This run uses the IHP SG13G2 PDK with a modified .lib file. The gates' delay, capacitance and power values were changed, so the results differ from those of the original IHP SG13G2. The other PDK files (.lef, .gds, wire RC) are unchanged.

**config.mk**
```make
export PLATFORM = ihp-sg13g2
export DESIGN_NAME = updown_gray_counter
export DESIGN_NICKNAME = d
export VERILOG_FILES = /design/src/rtl/updown_gray_counter.sv
export SDC_FILE = /design/constraint.sdc
export NUM_CORES = 1
export LEC_CHECK = 0
export BUFFER_PORTS_ARGS = -buffer_cell sg13g2_buf_2
export CAP_MARGIN = 25
export CORE_AREA = 18 18 81 84
export CTS_CLUSTER_DIAMETER = 60
export CTS_CLUSTER_SIZE = 7
export DETAILED_ROUTE_END_ITERATION = 7
export DIE_AREA = 0 0 99 102
export LIB_FILES = /design/modified/sg13g2_stdcell_typ_1p20V_25C.lib
export MAX_ROUTING_LAYER = Metal4
export PLACE_DENSITY = 0.46
export SLEW_MARGIN = 20
export SYNTH_ARGS = -nofsm -noshare
export SYNTH_HDL_FRONTEND = slang
export SYNTH_SLANG_ARGS = --single-unit
```
**constraint.sdc**
```tcl
create_clock -name CLOCK -period 0.8 [get_ports CLOCK]
set_input_delay 0.04 -clock CLOCK [delete_from_list [all_inputs] [get_ports CLOCK]]
set_output_delay 0.04 -clock CLOCK [all_outputs]
set_load 0.05 [all_outputs]
```
**src/rtl/updown_gray_counter.sv**
```systemverilog
// ---------------------------------------------------------------------------
// updown_gray_counter
//
// WIDTH-bit up/down counter with run-time selectable binary or Gray output,
// synchronous parallel load, a clock-enable prescaler and terminal-count
// flag. All state updates happen on the falling edge of CLOCK. Reset is
// asynchronous and active-low.
//
// Ports:
//   CLOCK   in   system clock (state changes on the falling edge)
//   nRESET  in   asynchronous active-low reset
//   EN      in   count enable; advances the prescaler
//   UP      in   direction: 1 up, 0 down
//   M       in   output encoding: 0 binary, 1 Gray
//   LOAD    in   synchronous parallel load, overrides EN
//   D       in   load value (binary index)
//   COUNT   out  current count in the selected encoding
//   NCOUNT  out  count after the next step in the selected encoding
//   STEP    out  registered pulse, high for the period after a counting step
//   TC      out  terminal count for the current direction
// ---------------------------------------------------------------------------
module updown_gray_counter #(
  parameter int WIDTH    = 3,
  parameter int PRESCALE = 1
) (
  input  logic             CLOCK,
  input  logic             nRESET,
  input  logic             EN,
  input  logic             UP,
  input  logic             M,
  input  logic             LOAD,
  input  logic [WIDTH-1:0] D,
  output logic [WIDTH-1:0] COUNT,
  output logic [WIDTH-1:0] NCOUNT,
  output logic             STEP,
  output logic             TC
);

  // Prescaler needs at least one bit even when PRESCALE is 1.
  localparam int PW = (PRESCALE > 1) ? $clog2(PRESCALE) : 1;
  localparam logic [PW-1:0] PRE_LAST = PW'(PRESCALE - 1);

  logic [WIDTH-1:0] idx;
  logic [PW-1:0]    pre;
  logic             step_q;

  logic [WIDTH-1:0] idx_adj;
  logic             step_fire;

  function automatic logic [WIDTH-1:0] enc(input logic [WIDTH-1:0] x,
                                           input logic             gray);
    enc = gray ? (x ^ (x >> 1)) : x;
  endfunction

  // Neighbouring index in the current direction; natural wrap mod 2**WIDTH.
  always_comb begin
    idx_adj = UP ? (idx + WIDTH'(1)) : (idx - WIDTH'(1));
  end

  assign step_fire = EN && (pre == PRE_LAST);

  always_ff @(negedge CLOCK or negedge nRESET) begin
    if (!nRESET) begin
      idx    <= '0;
      pre    <= '0;
      step_q <= 1'b0;
    end else if (LOAD) begin
      idx    <= D;
      pre    <= '0;
      step_q <= 1'b0;
    end else if (step_fire) begin
      idx    <= idx_adj;
      pre    <= '0;
      step_q <= 1'b1;
    end else if (EN) begin
      pre    <= pre + PW'(1);
      step_q <= 1'b0;
    end else begin
      step_q <= 1'b0;
    end
  end

  // Encoding is applied only on the output side, so toggling M never
  // disturbs the index.
  assign COUNT  = enc(idx, M);
  assign NCOUNT = enc(idx_adj, M);
  assign STEP   = step_q;
  assign TC     = UP ? (&idx) : ~(|idx);

endmodule

```
**ihp-sg13g2_excerpts/config.mk**
```make
# From ihp-sg13g2/config.mk (excerpt)
# A value set with ?= is a default, which the design's own settings replace.
export DONT_USE_CELLS += \
sg13g2_lgcp_1 \
sg13g2_sighold \
sg13g2_slgcp_1 \
sg13g2_dfrbp_2
export IO_PLACER_V ?= Metal2
export IO_PLACER_H ?= Metal3
export CORE_MARGIN ?= 17.5
export PLACE_DENSITY ?= 0.65
export MIN_ROUTING_LAYER    ?= Metal2
export MAX_ROUTING_LAYER    ?= Metal5
```
**ihp-sg13g2_excerpts/tech.lef**
```lef
# From ihp-sg13g2/lef/sg13g2_tech.lef (excerpt)
LAYER Metal2
  TYPE ROUTING ;
  DIRECTION VERTICAL ;
  PITCH 0.48 ;
  WIDTH 0.20 ;
END Metal2
LAYER Metal3
  TYPE ROUTING ;
  DIRECTION HORIZONTAL ;
  PITCH 0.42 ;
  WIDTH 0.20 ;
END Metal3
LAYER Metal4
  TYPE ROUTING ;
  DIRECTION VERTICAL ;
  PITCH 0.48 ;
  WIDTH 0.20 ;
END Metal4
LAYER Metal5
  TYPE ROUTING ;
  DIRECTION HORIZONTAL ;
  PITCH 0.42 ;
  WIDTH 0.20 ;
END Metal5
# From ihp-sg13g2/lef/sg13g2_stdcell.lef (excerpt)
SITE CoreSite
  CLASS CORE ;
  SIZE 0.48 BY 3.78 ;
END CoreSite
```
**ihp-sg13g2_excerpts/setRC.tcl**
```tcl
# From ihp-sg13g2/setRC.tcl (excerpt)
# Resistance in kohm and capacitance in pF, per um of wire. Final timing uses extracted values instead.
set_layer_rc -layer Metal2 -resistance 2.53519E-03 -capacitance 1.69121E-04
set_layer_rc -layer Metal3 -resistance 1.54329E-03 -capacitance 1.82832E-04
set_layer_rc -layer Metal4 -resistance 6.31424E-04 -capacitance 1.66454E-04
set_layer_rc -layer Metal5 -resistance 6.84051E-04 -capacitance 8.57431E-05
set_wire_rc -signal -resistance 2.07259E-03 -capacitance 1.73072E-04
set_wire_rc -clock -resistance 2.48603E-03 -capacitance 1.44812E-04
```
**ihp-sg13g2_excerpts/modified/cells.lib**
```liberty
/* modified .lib (not the original values) */
/* An excerpt, not the whole library; the values are the modified ones that the flow read. It holds,
   for a selection of cell families, the type with the most instances after synthesis (run 1). The
   tables are samples, cut to their first index points. Other cells, attributes and tables are
   omitted. */
/* /design/modified/sg13g2_stdcell_typ_1p20V_25C.lib (modified) */
library (sg13g2_stdcell_typ_1p20V_25C) {
  delay_model : table_lookup;
  capacitive_load_unit (1,pf);
  leakage_power_unit : "1pW";
  time_unit : "1ns";
  voltage_unit : "1V";
  nom_voltage : 1.2;
  power_lut_template (POWER_7x7ds1) {
    variable_1 : input_transition_time;
    variable_2 : total_output_net_capacitance;
  }
  lu_table_template (TIMING_DELAY_7x7ds1) {
    variable_1 : input_net_transition;
    variable_2 : total_output_net_capacitance;
  }
  power_lut_template (passive_POWER_7x1ds1) {
    variable_1 : input_transition_time;
  }
  cell (sg13g2_a21oi_1) {
    area : 9.072;
    cell_leakage_power : 177.439;
    pin (Y) {
      direction : "output";
      function : "!((A1*A2)+B1)";
      timing () {
        related_pin : "A1";
        timing_sense : negative_unate;
        timing_type : combinational;
        cell_rise (TIMING_DELAY_7x7ds1) {
          index_1 ("0.0186, 0.0966");
          index_2 ("0.001, 0.0234");
          values ( \
            "0.0290843, 0.110796", \
            "0.0450416, 0.13092" \
          );
        }
      }
    }
    pin (A1) {
      direction : "input";
      capacitance : 0.00364684;
    }
    pin (A2) {
      direction : "input";
      capacitance : 0.00368988;
    }
    pin (B1) {
      direction : "input";
      capacitance : 0.00348273;
    }
  }
  cell (sg13g2_buf_16) {
    area : 45.36;
    cell_leakage_power : 1731.74;
    pin (X) {
      direction : "output";
      function : "A";
      timing () {
        related_pin : "A";
        timing_sense : positive_unate;
        timing_type : combinational;
        cell_rise (TIMING_DELAY_7x7ds1) {
          index_1 ("0.0186, 0.0966");
          index_2 ("0.001, 0.3744");
          values ( \
            "0.0374996, 0.0870611", \
            "0.0627187, 0.11308" \
          );
        }
      }
    }
    pin (A) {
      direction : "input";
      capacitance : 0.0187549;
    }
  }
  cell (sg13g2_dfrbpq_1) {
    area : 48.9888;
    cell_leakage_power : 832.141;
    pin (Q) {
      direction : "output";
      function : "IQ";
      timing () {
        related_pin : "CLK";
        timing_sense : non_unate;
        timing_type : rising_edge;
        cell_rise (TIMING_DELAY_7x7ds1) {
          index_1 ("0.0186, 0.0966, 0.174");
          index_2 ("0.001, 0.0234");
          values ( \
            "0.103166, 0.146227", \
            "0.127963, 0.171403", \
            "0.144904, 0.188265" \
          );
        }
      }
    }
    pin (CLK) {
      direction : "input";
      capacitance : 0.00371137;
      internal_power () {
        rise_power (passive_POWER_7x1ds1) {
          index_1 ("0.0186, 0.0966");
          values ( \
            "0.00684902, 0.00660951" \
          );
        }
      }
    }
    pin (D) {
      direction : "input";
      capacitance : 0.00190229;
    }
    pin (RESET_B) {
      direction : "input";
      capacitance : 0.00681612;
    }
    ff (IQ,IQN) {
      clear : "RESET_B'";
      clocked_on : "CLK";
      next_state : "D";
    }
  }
  cell (sg13g2_inv_1) {
    area : 5.4432;
    cell_leakage_power : 168.849;
    pin (Y) {
      direction : "output";
      function : "!(A)";
      timing () {
        related_pin : "A";
        timing_sense : negative_unate;
        timing_type : combinational;
        cell_rise (TIMING_DELAY_7x7ds1) {
          index_1 ("0.0186, 0.0966");
          index_2 ("0.001, 0.0234, 0.039");
          values ( \
            "0.0226212, 0.0933866, 0.140951", \
            "0.0438167, 0.140117, 0.189576" \
          );
        }
      }
    }
    pin (A) {
      direction : "input";
      capacitance : 0.00309685;
    }
  }
  cell (sg13g2_mux2_1) {
    area : 18.144;
    cell_leakage_power : 357.192;
    pin (X) {
      direction : "output";
      function : "(!S*A0)+(S*A1)";
      timing () {
        related_pin : "A0";
        timing_sense : positive_unate;
        timing_type : combinational;
        cell_rise (TIMING_DELAY_7x7ds1) {
          index_1 ("0.0186, 0.0966, 0.174");
          index_2 ("0.001, 0.0234, 0.039");
          values ( \
            "0.0489904, 0.092782, 0.120308", \
            "0.0710123, 0.11501, 0.142596", \
            "0.0859981, 0.13055, 0.158224" \
          );
        }
      }
    }
    pin (A0) {
      direction : "input";
      capacitance : 0.00383716;
    }
    pin (A1) {
      direction : "input";
      capacitance : 0.00398076;
    }
    pin (S) {
      direction : "input";
      capacitance : 0.00696943;
    }
  }
  cell (sg13g2_nand2_1) {
    area : 7.2576;
    cell_leakage_power : 117.806;
    pin (Y) {
      direction : "output";
      function : "!(A*B)";
      timing () {
        related_pin : "A";
        timing_sense : negative_unate;
        timing_type : combinational;
        cell_rise (TIMING_DELAY_7x7ds1) {
          index_1 ("0.0186, 0.0966");
          index_2 ("0.001, 0.0234");
          values ( \
            "0.0136308, 0.0521162", \
            "0.0262234, 0.0777078" \
          );
        }
      }
      internal_power () {
        related_pin : "B";
        rise_power (POWER_7x7ds1) {
          index_1 ("0.0186, 0.0966, 0.174");
          index_2 ("0.001, 0.0234, 0.039");
          values ( \
            "0.00151534, 0.00162995, 0.00161078", \
            "0.00139683, 0.0015242, 0.00152824", \
            "0.00148721, 0.0014763, 0.00150512" \
          );
        }
      }
    }
    pin (A) {
      direction : "input";
      capacitance : 0.00305909;
    }
    pin (B) {
      direction : "input";
      capacitance : 0.00315681;
    }
  }
  cell (sg13g2_nor2_1) {
    area : 7.2576;
    cell_leakage_power : 180.773;
    pin (Y) {
      direction : "output";
      function : "!(A+B)";
      timing () {
        related_pin : "A";
        timing_sense : negative_unate;
        timing_type : combinational;
        cell_rise (TIMING_DELAY_7x7ds1) {
          index_1 ("0.0186, 0.0966, 0.174");
          index_2 ("0.001, 0.0234");
          values ( \
            "0.0281051, 0.115854", \
            "0.0439591, 0.136707", \
            "0.0525736, 0.154901" \
          );
        }
      }
    }
    pin (A) {
      direction : "input";
      capacitance : 0.00392248;
    }
    pin (B) {
      direction : "input";
      capacitance : 0.00376559;
    }
  }
  cell (sg13g2_o21ai_1) {
    area : 9.072;
    cell_leakage_power : 303.936;
    pin (Y) {
      direction : "output";
      function : "!((A1+A2)*B1)";
      timing () {
        related_pin : "A1";
        timing_sense : negative_unate;
        timing_type : combinational;
        cell_rise (TIMING_DELAY_7x7ds1) {
          index_1 ("0.0186, 0.0966");
          index_2 ("0.001, 0.0234");
          values ( \
            "0.0487943, 0.163248", \
            "0.0696043, 0.186903" \
          );
        }
      }
    }
    pin (A1) {
      direction : "input";
      capacitance : 0.00448416;
    }
    pin (A2) {
      direction : "input";
      capacitance : 0.004443;
    }
    pin (B1) {
      direction : "input";
      capacitance : 0.00426881;
    }
  }
  cell (sg13g2_or2_1) {
    area : 9.072;
    cell_leakage_power : 263.11;
    pin (X) {
      direction : "output";
      function : "(A+B)";
      timing () {
        related_pin : "A";
        timing_sense : positive_unate;
        timing_type : combinational;
        cell_rise (TIMING_DELAY_7x7ds1) {
          index_1 ("0.0186, 0.0966, 0.174");
          index_2 ("0.001, 0.0234");
          values ( \
            "0.062567, 0.135799", \
            "0.103819, 0.177631", \
            "0.130422, 0.205199" \
          );
        }
      }
    }
    pin (A) {
      direction : "input";
      capacitance : 0.00316;
    }
    pin (B) {
      direction : "input";
      capacitance : 0.00294031;
    }
  }
  cell (sg13g2_xnor2_1) {
    area : 14.5152;
    cell_leakage_power : 257.092;
    pin (Y) {
      direction : "output";
      function : "!(A^B)";
      timing () {
        related_pin : "A";
        timing_sense : non_unate;
        timing_type : combinational;
        cell_rise (TIMING_DELAY_7x7ds1) {
          index_1 ("0.0186, 0.0966");
          index_2 ("0.001, 0.0234");
          values ( \
            "0.0331816, 0.113713", \
            "0.0499821, 0.133336" \
          );
        }
      }
      internal_power () {
        related_pin : "B";
        rise_power (POWER_7x7ds1) {
          index_1 ("0.0186, 0.0966");
          index_2 ("0.001, 0.0234");
          values ( \
            "0.00509098, 0.00506982", \
            "0.00487518, 0.00497608" \
          );
        }
      }
    }
    pin (A) {
      direction : "input";
      capacitance : 0.00668993;
    }
    pin (B) {
      direction : "input";
      capacitance : 0.00605509;
    }
  }
}
```
Results with the modified .lib:
== Word-level counts from Yosys, hierarchy flattened ==
Index checks and enable logic that the tools add are counted.

* Flip-flop bits (word level): 5
* Bits of input ports: 9
* Output and inout bits: 8

* $add $sub $neg: 3
* Multiplexer cells: 11
* Bitwise gates (word level): 4
* Reductions and logical operators: 5

{| class="wikitable"
|+ Operator list
! kind !! count
|-
| 2-to-1 mux 3 bit || 5
|-
| 2-to-1 mux 1 bit || 6
|-
| XOR 3 x 2 -> 3 bit || 2
|-
| adder 3 x 1 -> 3 bit, second input constant || 1
|-
| AND reduction 3 bit || 1
|-
| nonzero test 3 bit || 1
|-
| OR reduction 3 bit || 1
|-
| subtractor 3 x 1 -> 3 bit, second input constant || 1
|-
| inverter 1 bit || 2
|-
| nonzero test 2 bit || 1
|-
| adder 1 bit, second input constant || 1
|-
| logical AND 1 bit || 1
|}

== Depth between registers and ports, before layout ==
Gate-level depths: netlist (run 1).

* Word-level depth: 4
* Mapped depth: 5
* Mapped depth without buffers: 4

== Cells and area after synthesis (run 1), for the excerpt's cell types ==
{| class="wikitable"
|+ Instances and area
! cell !! count !! area (µm²)
|-
| nand2_1 || 8 || 58.1
|-
| o21ai_1 || 6 || 54.4
|-
| dfrbpq_1 || 5 || 244.9
|-
| xnor2_1 || 5 || 72.6
|-
| inv_1 || 3 || 16.3
|-
| a21oi_1 || 2 || 18.1
|-
| or2_1 || 2 || 18.1
|-
| nor2_1 || 2 || 14.5
|-
| buf_16 || 1 || 45.4
|-
| mux2_1 || 1 || 18.1
|-
| other types (11) || 14 || 168.7
|-
| total || 49 || 729.4
|}

Results with the modified .lib:
==> results of run 1 <==
==> stage by stage <==
stage / utilization / area, µm²
global route: 0.283 / 1140
floorplan: - / 740
global placement: 0.229 / 920
CTS: 0.292 / 1170
finish: 0.283 / 1140
detailed placement: 0.229 / 920
==> cells by family (layout without fill, tap and decap cells) <==
group	Yosys count	count (layout)
AO/OA/AOI/OAI	9	9
XOR/XNOR	7	7
buffers and inverters	6	42
flip-flops	5	5
multiplexers	1	1
AND/OR/NAND/NOR	21	21
==> cells in the final DEF, fill, tap and decap left out, drive strengths merged <==
cell type  synthesis  routed
inv                3       8
or2                2       2
o21ai              6       6
or3                1       1
a21oi              2       2
a22oi              1       1
nand2b             1       1
mux2               1       1
nor3               1       1
nor2b              1       1
nand2              8       8
xor2               2       2
nand4              2       2
nand3              2       2
buf                3      34
nand3b             1       1
xnor2              5       5
dfrbpq             5       5
nor2               2       2
==> layout make-up <==
type,instances,area [µm²],share of cell area
multi-input cells,38,406,0.358
repair buffers,31,406,0.358
clock inverters,6,32.7,0.0288
clock buffers,3,27.2,0.0240
inverters,2,12.7,0.0112
flip-flops and latches,5,250,0.220
==> what timing repair did <==
| action | CTS | global route |
|---|---|---|
| setup buffers | 3 | 0 |
| hold buffers | 0 | 0 |
| pin swaps | 2 | 0 |
| resized for setup | 23 | 2 |
| setup endpoints to repair | 7 | 8 |
==> metal layers <==
metal / wire, µm / share of wire / GRT usage
Metal2: 969 / 0.57 / 0.0677
Metal4: 0 / 0 / 0
Metal5: 0 / 0 / -
Metal3: 719 / 0.43 / 0.0383
==> registers in the layout, indices dropped and copies added, names as in the netlist <==
register	count
STEP	1
idx	3
pre	1
==> where the power goes <==
group / internal (mW) / switching (mW) / total, mW
registers: 0.229 / 0.0154 / 0.244
logic: 0.164 / 0.257 / 0.421
clock network: 0.0741 / 0.109 / 0.184
total: 0.466 / 0.382 / 0.849
==> tightest hold or removal path: cells and delay by family (launching register included) <==
family	cells	cell delay, ps
buffers and inverters	1	30
flip-flops	1	120
AND/OR/NAND/NOR	1	20
==> final timing paths <==
path	start	cells after the start	end	slack, ps
worst max-delay path	idx[1]	4	NCOUNT[2]	-260
worst min register to register	pre	2	pre	190
worst max register to register	idx[0]	6	idx[1]	200
max in group asynchronous	nRESET	1	idx[1]	330
min in group asynchronous	nRESET	1	pre	450
worst min-delay path	pre	2	pre	190
==> run_results.csv, run 1 <==
group,metric,value,unit
floorplanning,placeableCoreArea,4010,µm²
global_routing,grt_pass1_wl,2.82,mm
synthesis,synth_xor_area_frac,0.139,
sta,drv_slew,0,
final_layout,fillers,293,
status,status,"complete, but fails checks",
routing,viasPerCell,4.92,
synthesis,ys_seq_area_frac,0.336,
sta,skew,3.27,ps
synthesis,syn_area,729,µm²
worst_setup_path,critPathBufInv,1,
synthesis,synthMuxAreaShare,0.0249,
routing,firstDrtPassIters,2,
power_and_ir_drop,power.density,747,nW/µm²
synthesis,synth_compound_area_frac,0.114,
sta,holdWs,191,ps
final_layout,syn2layout_area_growth,55.7,%
routing,ant_nets,0,
final_layout,n_antenna_cell,0,
hold_path,worst_hold_path_type,"reg2reg",
clock_network,cts_sinks,5,
worst_setup_path,crit_fanout,4,
clock_network,cts_tree,"built",
sta,hold_violations,0,
clock_network,clockBufferDepth,2,
final_layout,fin_cells,85,
place,io_buffers,16,
final_layout,final_nets,95,
sta,drv_fanout,0,
synthesis,synth_area_per_cell,14.9,µm²
sta,rsz0062_at_grt,"true",
clock_network,cts_made_buffers,3,
worst_setup_path,cp-start-kind,"flop",
floorplanning,nWellTaps,0,
floorplanning,initial_core_util,0.182,
synthesis,synth_flop_cell,"dfrbpq_1",
global_routing,globalRoute.totalOverflow,0,
floorplanning,fp.dieArea,10100,µm²
routing,wl,1.69,mm
clock_network,clkTransAtPathRegs,30,ps
routing,vias,418,
global_routing,grt_pass1_vias,464,
synthesis,ys_ff_latch,5,
worst_setup_path,critPathRequiredTime,760,ps
sta,final-setup-viol-count,8,
sta,maxSlewHeadroom,0.964,
routing,remaining_drc_errors,0,
sta,tightest_slew,90.0,ps
floorplanning,die_y,102,µm
job,max_cap_viol_count,0,
global_routing,antenna_found_initial,0,
routing,drt_iter0_markers,10,
worst_setup_path,path_class,"reg2out",
worst_setup_path,cp.arrival,1020,ps
synthesis,yosys-top-cells-area,"dfrbpq_1 (34%), xnor2_1 (10%), nand2_1 (8.0%)",
place,place_congestion,0.584,
clock_network,cts_root_buffer,"buf_2",
synthesis,synth_top_cell_by_area,"dfrbpq_1",
routing,routedWlPerCell,19.9,µm
final_layout,drive_gt1_frac,0.388,
clock_network,cts.htree.levels,1,
synthesis,synth_nets,58,
worst_setup_path,critPathMaxStageDelay,180,ps
global_routing,grt_max_degree,9,
synthesis,synth_common_cells,"nand2_1 (8), o21ai_1 (6), dfrbpq_1 (5), xnor2_1 (5), inv_1 (3)",
synthesis,ys_warn_count,1,
sta,layout_setup_ws,-262,ps
status,violations,"negative setup slack",
floorplanning,num_io_pins,17,
power_and_ir_drop,p_leak,379,nW
synthesis,synth_comb_area_leader,"simple AND/OR/NAND/NOR gates",
sta,setup_tns,-1370,ps
clock_network,clkLatencyLatePin,130,ps
floorplanning,die_x,99,µm
synthesis,yosysMostFrequentCell,"nand2_1",
power_and_ir_drop,finalPower,0.849,mW
power_and_ir_drop,ir_worst_vdd,3.05,mV
worst_setup_path,cp-end-kind,"output pin",
synthesis,synth_cell_type_count,21,
worst_setup_path,path_cells,"or3_1 > nand2_1 > xor2_1 > buf_4",
floorplanning,rows,17,
synthesis,yosysTopAreaCellShare,0.336,
place,dp.cells,76,
global_routing,grt_use_total,0.0356,
worst_setup_path,cp_slowest_cell,"or3_1",
synthesis,synth-simple-area-share,0.259,
worst_setup_path,path_delay_family,"simple AND/OR/NAND/NOR gates",
place,post-place-ws,-133,ps
place,dp.final_hpwl,1.31,mm
synthesis,synth_cells,49,
(Power assumes the default switching activity.)
==> inputs of run 2 (changes only) <==
- REMOVE_ABC_BUFFERS: default -> 1
Results with the modified .lib:
==> run_results.csv, run 2 (synthesis results as in run 1) <==
group,metric,value,unit
clock_network,cts.htree.levels,1,
clock_network,cts_made_buffers,3,
power_and_ir_drop,p_leak,360,nW
floorplanning,placeableCoreArea,4010,µm²
clock_network,cts_hold_buf,0,
sta,drv_slew,0,
sta,tightest_slew,80.0,ps
floorplanning,initial_core_util,0.182,
final_layout,n_antenna_cell,0,
worst_setup_path,cp-start-kind,"flop",
final_layout,final_nets,104,
status,status,"complete, but fails checks",
worst_setup_path,path_cells,"buf_4 > buf_8 > nand2_1 > nand2_1 > a22oi_1 > o21ai_1 > buf_4",
clock_network,clkLatencyLatePin,140,ps
clock_network,clkTransAtPathRegs,40,ps
final_layout,syn2layout_area_growth,76.4,%
sta,drv_fanout,0,
worst_setup_path,critPathRequiredTime,760,ps
routing,remaining_drc_errors,0,
place,dp.final_hpwl,1.29,mm
place,dp.cells,77,
job,max_cap_viol_count,0,
place,place_congestion,0.584,
worst_setup_path,cp_slowest_cell,"dfrbpq_2",
floorplanning,die_y,102,µm
routing,viasPerCell,4.77,
routing,firstDrtPassIters,2,
global_routing,grt_use_total,0.0382,
sta,hold_violations,0,
place,post-place-ws,-141,ps
floorplanning,die_x,99,µm
clock_network,cts_sinks,5,
sta,skew,7.13,ps
routing,routedWlPerCell,20.9,µm
routing,drt_iter0_markers,13,
global_routing,grt_pass1_vias,485,
floorplanning,num_io_pins,17,
routing,ant_nets,0,
status,violations,"negative setup slack",
final_layout,fin_area,1290,µm²
power_and_ir_drop,power.density,699,nW/µm²
sta,layout_setup_ws,-282,ps
clock_network,cts_tree,"built",
final_layout,fin_cells,94,
routing,metal4_length,6,µm
final_layout,final_util,0.321,
worst_setup_path,cp.arrival,1040,ps
routing,metal3_length,789,µm
routing,metal2_length,1.17,mm
sta,holdWs,191,ps
power_and_ir_drop,ir_worst_vdd,4.99,mV
global_routing,globalRoute.totalOverflow,0,
final_layout,drive_gt1_frac,0.404,
global_routing,grt_pass1_wl,2.95,mm
final_layout,top_register,"idx",
worst_setup_path,path_class,"reg2out",
final_layout,largest_register_ffs,3,
routing,wl,1.96,mm
routing,vias,448,
hold_path,worst_hold_path_type,"reg2reg",
final_layout,layout.cells.most_common_list,"buf_2 (14), buf_1 (14), buf_8 (8)",
worst_setup_path,cp-end-kind,"output pin",
global_routing,antenna_found_initial,0,
worst_setup_path,critPathMaxStageDelay,140,ps
sta,maxSlewHeadroom,0.968,
global_routing,grt_max_degree,9,
floorplanning,rows,17,
place,io_buffers,16,
place,place_area,914,µm²
sta,setup_tns,-1640,ps
clock_network,cts_root_buffer,"buf_2",
floorplanning,fp.dieArea,10100,µm²
sta,rsz0062_at_grt,"true",
sta,final-setup-viol-count,8,
power_and_ir_drop,finalPower,0.899,mW
floorplanning,nWellTaps,0,
clock_network,clockBufferDepth,2,
worst_setup_path,crit_fanout,6,
==> run 2: final timing paths <==
kind | from | endpoint | slack (ps) | depth (start not counted)
hold / removal | pre | pre | 190 | 2
setup / recovery | idx[0] | NCOUNT[1] | -280 | 7
setup reg to reg | idx[1] | idx[2] | -20 | 11
max in group asynchronous | nRESET | idx[1] | 330 | 1
hold reg to reg | pre | pre | 190 | 2
min in group asynchronous | nRESET | idx[0] | 450 | 1
==> run 2: where the power goes <==
part           internal, mW  switching, mW  total [mW]
logic                 0.196          0.276       0.472
registers             0.228         0.0147       0.243
clock network        0.0742          0.110       0.184
total                 0.499          0.400       0.899
==> run 2: worst max-delay path, delay by kind of cell (launching register included) <==
family | cells | cell delay, ps
simple gates | 2 | 60
compound gates | 2 | 110
buf+inv | 3 | 200
flops | 1 | 140
==> run 2: repair_timing <==
item                                    in CTS  in global routing
endpoints found under the setup margin       7                 10
setup buffers                                8                  1
gates cloned                                 0                  0
pin swaps                                    7                  2
gates resized for setup                     22                 12
==> run 2: layout make-up <==
type,count,area (µm²)
inverter,2,12.7
fill,289,2720
sequential,5,250
multi-input combinational,38,410
clock buffer,3,27.2
timing repair buffer,40,553
clock inverter,6,32.7
==> run 2: layer usage <==
layer | GRT usage | vias up | share of wire
Metal1 | - | 258 | -
Metal2 | 0.0705 | 188 | 0.59
Metal3 | 0.0427 | 2 | 0.40
Metal4 | 0 | 0 | 0.0031
Metal5 | - | - | 0
==> inputs of run 3 (changes only) <==
- SKIP_CTS_REPAIR_TIMING: default -> 1
Results with the modified .lib:
==> run_results.csv, run 3 (synthesis results as in run 1) <==
group,metric,value,unit
global_routing,grt_pass1_vias,450,
worst_setup_path,crit_start,"idx[0]",
final_layout,syn2layout_area_growth,67.2,%
hold_path,worst_hold_path_type,"reg2reg",
worst_setup_path,critPathMaxStageDelay,150,ps
final_layout,top_register,"idx",
final_layout,largest_register_ffs,3,
status,status,"complete, but fails checks",
worst_setup_path,r2r_start,"idx[0]",
routing,wl,1.81,mm
routing,firstDrtPassIters,2,
sta,final-setup-viol-count,7,
clock_network,cts_root_buffer,"buf_2",
global_routing,globalRoute.totalOverflow,0,
final_layout,layout.cells.most_common_list,"buf_2 (18), buf_1 (11), buf_8 (8)",
sta,layout_setup_ws,-281,ps
hold_path,hp-start,"pre",
routing,ant_nets,0,
sta,tightest_slew,80.0,ps
clock_network,cts_tree,"built",
status,violations,"negative setup slack",
sta,skew,7.16,ps
clock_network,cts.htree.levels,1,
final_layout,final_nets,102,
routing,viasPerCell,4.77,
clock_network,clockBufferDepth,2,
final_layout,n_antenna_cell,0,
power_and_ir_drop,power.density,725,nW/µm²
routing,remaining_drc_errors,0,
floorplanning,die_x,99,µm
sta,rsz0062_at_grt,"true",
place,io_buffers,16,
final_layout,final_util,0.304,
global_routing,antenna_found_initial,0,
final_layout,final_common_cell,"buf_2",
final_layout,drive_gt1_frac,0.391,
power_and_ir_drop,ir_worst_vdd,6.63,mV
floorplanning,initial_core_util,0.182,
worst_setup_path,r2r_end,"idx[0]",
sta,maxSlewHeadroom,0.968,
sta,holdWs,191,ps
global_routing,grt_pass1_wl,2.73,mm
power_and_ir_drop,p_leak,370,nW
worst_setup_path,path_cells,"buf_1 > or3_1 > nand2_1 > xor2_1 > buf_8",
worst_setup_path,r2r_slack,190,ps
clock_network,clkLatencyLatePin,140,ps
floorplanning,die_y,102,µm
routing,drt_iter0_markers,24,
sta,drv_slew,0,
floorplanning,placeableCoreArea,4010,µm²
floorplanning,nWellTaps,0,
clock_network,clkTransAtPathRegs,40,ps
floorplanning,rows,17,
worst_setup_path,critPathRequiredTime,760,ps
worst_setup_path,cp_slowest_cell,"or3_1",
final_layout,fin_area,1220,µm²
worst_setup_path,cp-end-kind,"output pin",
final_layout,multi_input_area,401,µm²
final_layout,regArea,249,µm²
worst_setup_path,cp.arrival,1040,ps
floorplanning,num_io_pins,17,
hold_path,hold_end,"pre",
clock_network,cts_sinks,5,
sta,drv_fanout,0,
clock_network,cts_made_buffers,3,
worst_setup_path,path_class,"reg2out",
worst_setup_path,cp-start-kind,"flop",
job,max_cap_viol_count,0,
worst_setup_path,crit_fanout,3,
place,place_congestion,0.584,
floorplanning,fp.dieArea,10100,µm²
place,place_area,914,µm²
final_layout,fillers,286,
routing,routedWlPerCell,19.7,µm
hold_path,holdPathStages,2,
routing,vias,439,
global_routing,grt_use_total,0.0350,
global_routing,grt_max_degree,9,
worst_setup_path,r2r_cells,8,
place,dp.final_hpwl,1.29,mm
sta,hold_violations,0,
[run 3: metrics by stage]
stage                     power [mW]  instances  setup slack [ps]  TNS [ps]
after floorplan                0.496         46              -378     -1290
after global placement         0.610         77              -130      -794
after detailed placement       0.611         77              -141      -824
after CTS                      0.762         85              -304     -1620
after global routing           0.957         92              -344     -1820
final                          0.883         92              -281     -1430
[run 3: worst max-delay path by stage]
stage | slack, ps | endpoint
final | -280 | NCOUNT[2]
after global routing | -340 | NCOUNT[1]
after CTS | -300 | NCOUNT[1]
after detailed placement | -140 | NCOUNT[1]
after global placement | -130 | NCOUNT[1]
after floorplan | -380 | NCOUNT[1]
[run 3: area by class of cell]
class | instances | area share
timing repair buffer | 38 | 0.405
sequential | 5 | 0.204
multi-input combinational | 38 | 0.329
clock inverter | 6 | 0.0268
clock buffer | 3 | 0.0223
inverter | 2 | 0.0134
[run 3: worst max-delay path, delay by kind of cell, from the launching register on]
kind,cells,cell delay (ps)
simple gates,2,180
flops,1,130
buf+inv,2,110
xor+xnor,1,80
[run 3: layer usage]
metal | routed length (µm) | up-vias | track usage | share of wire
Metal5 | 0 | - | - | 0
Metal4 | 0 | 0 | 0 | 0
Metal3 | 793 | 0 | 0.0412 | 0.44
Metal2 | 1020 | 187 | 0.0621 | 0.56
Metal1 | - | 252 | - | -
[run 3: power breakdown]
part | total (mW) | internal (mW) | switching, mW
Sequential | 0.241 | 0.227 | 0.0133
Clock | 0.184 | 0.0742 | 0.110
Combinational | 0.458 | 0.187 | 0.271
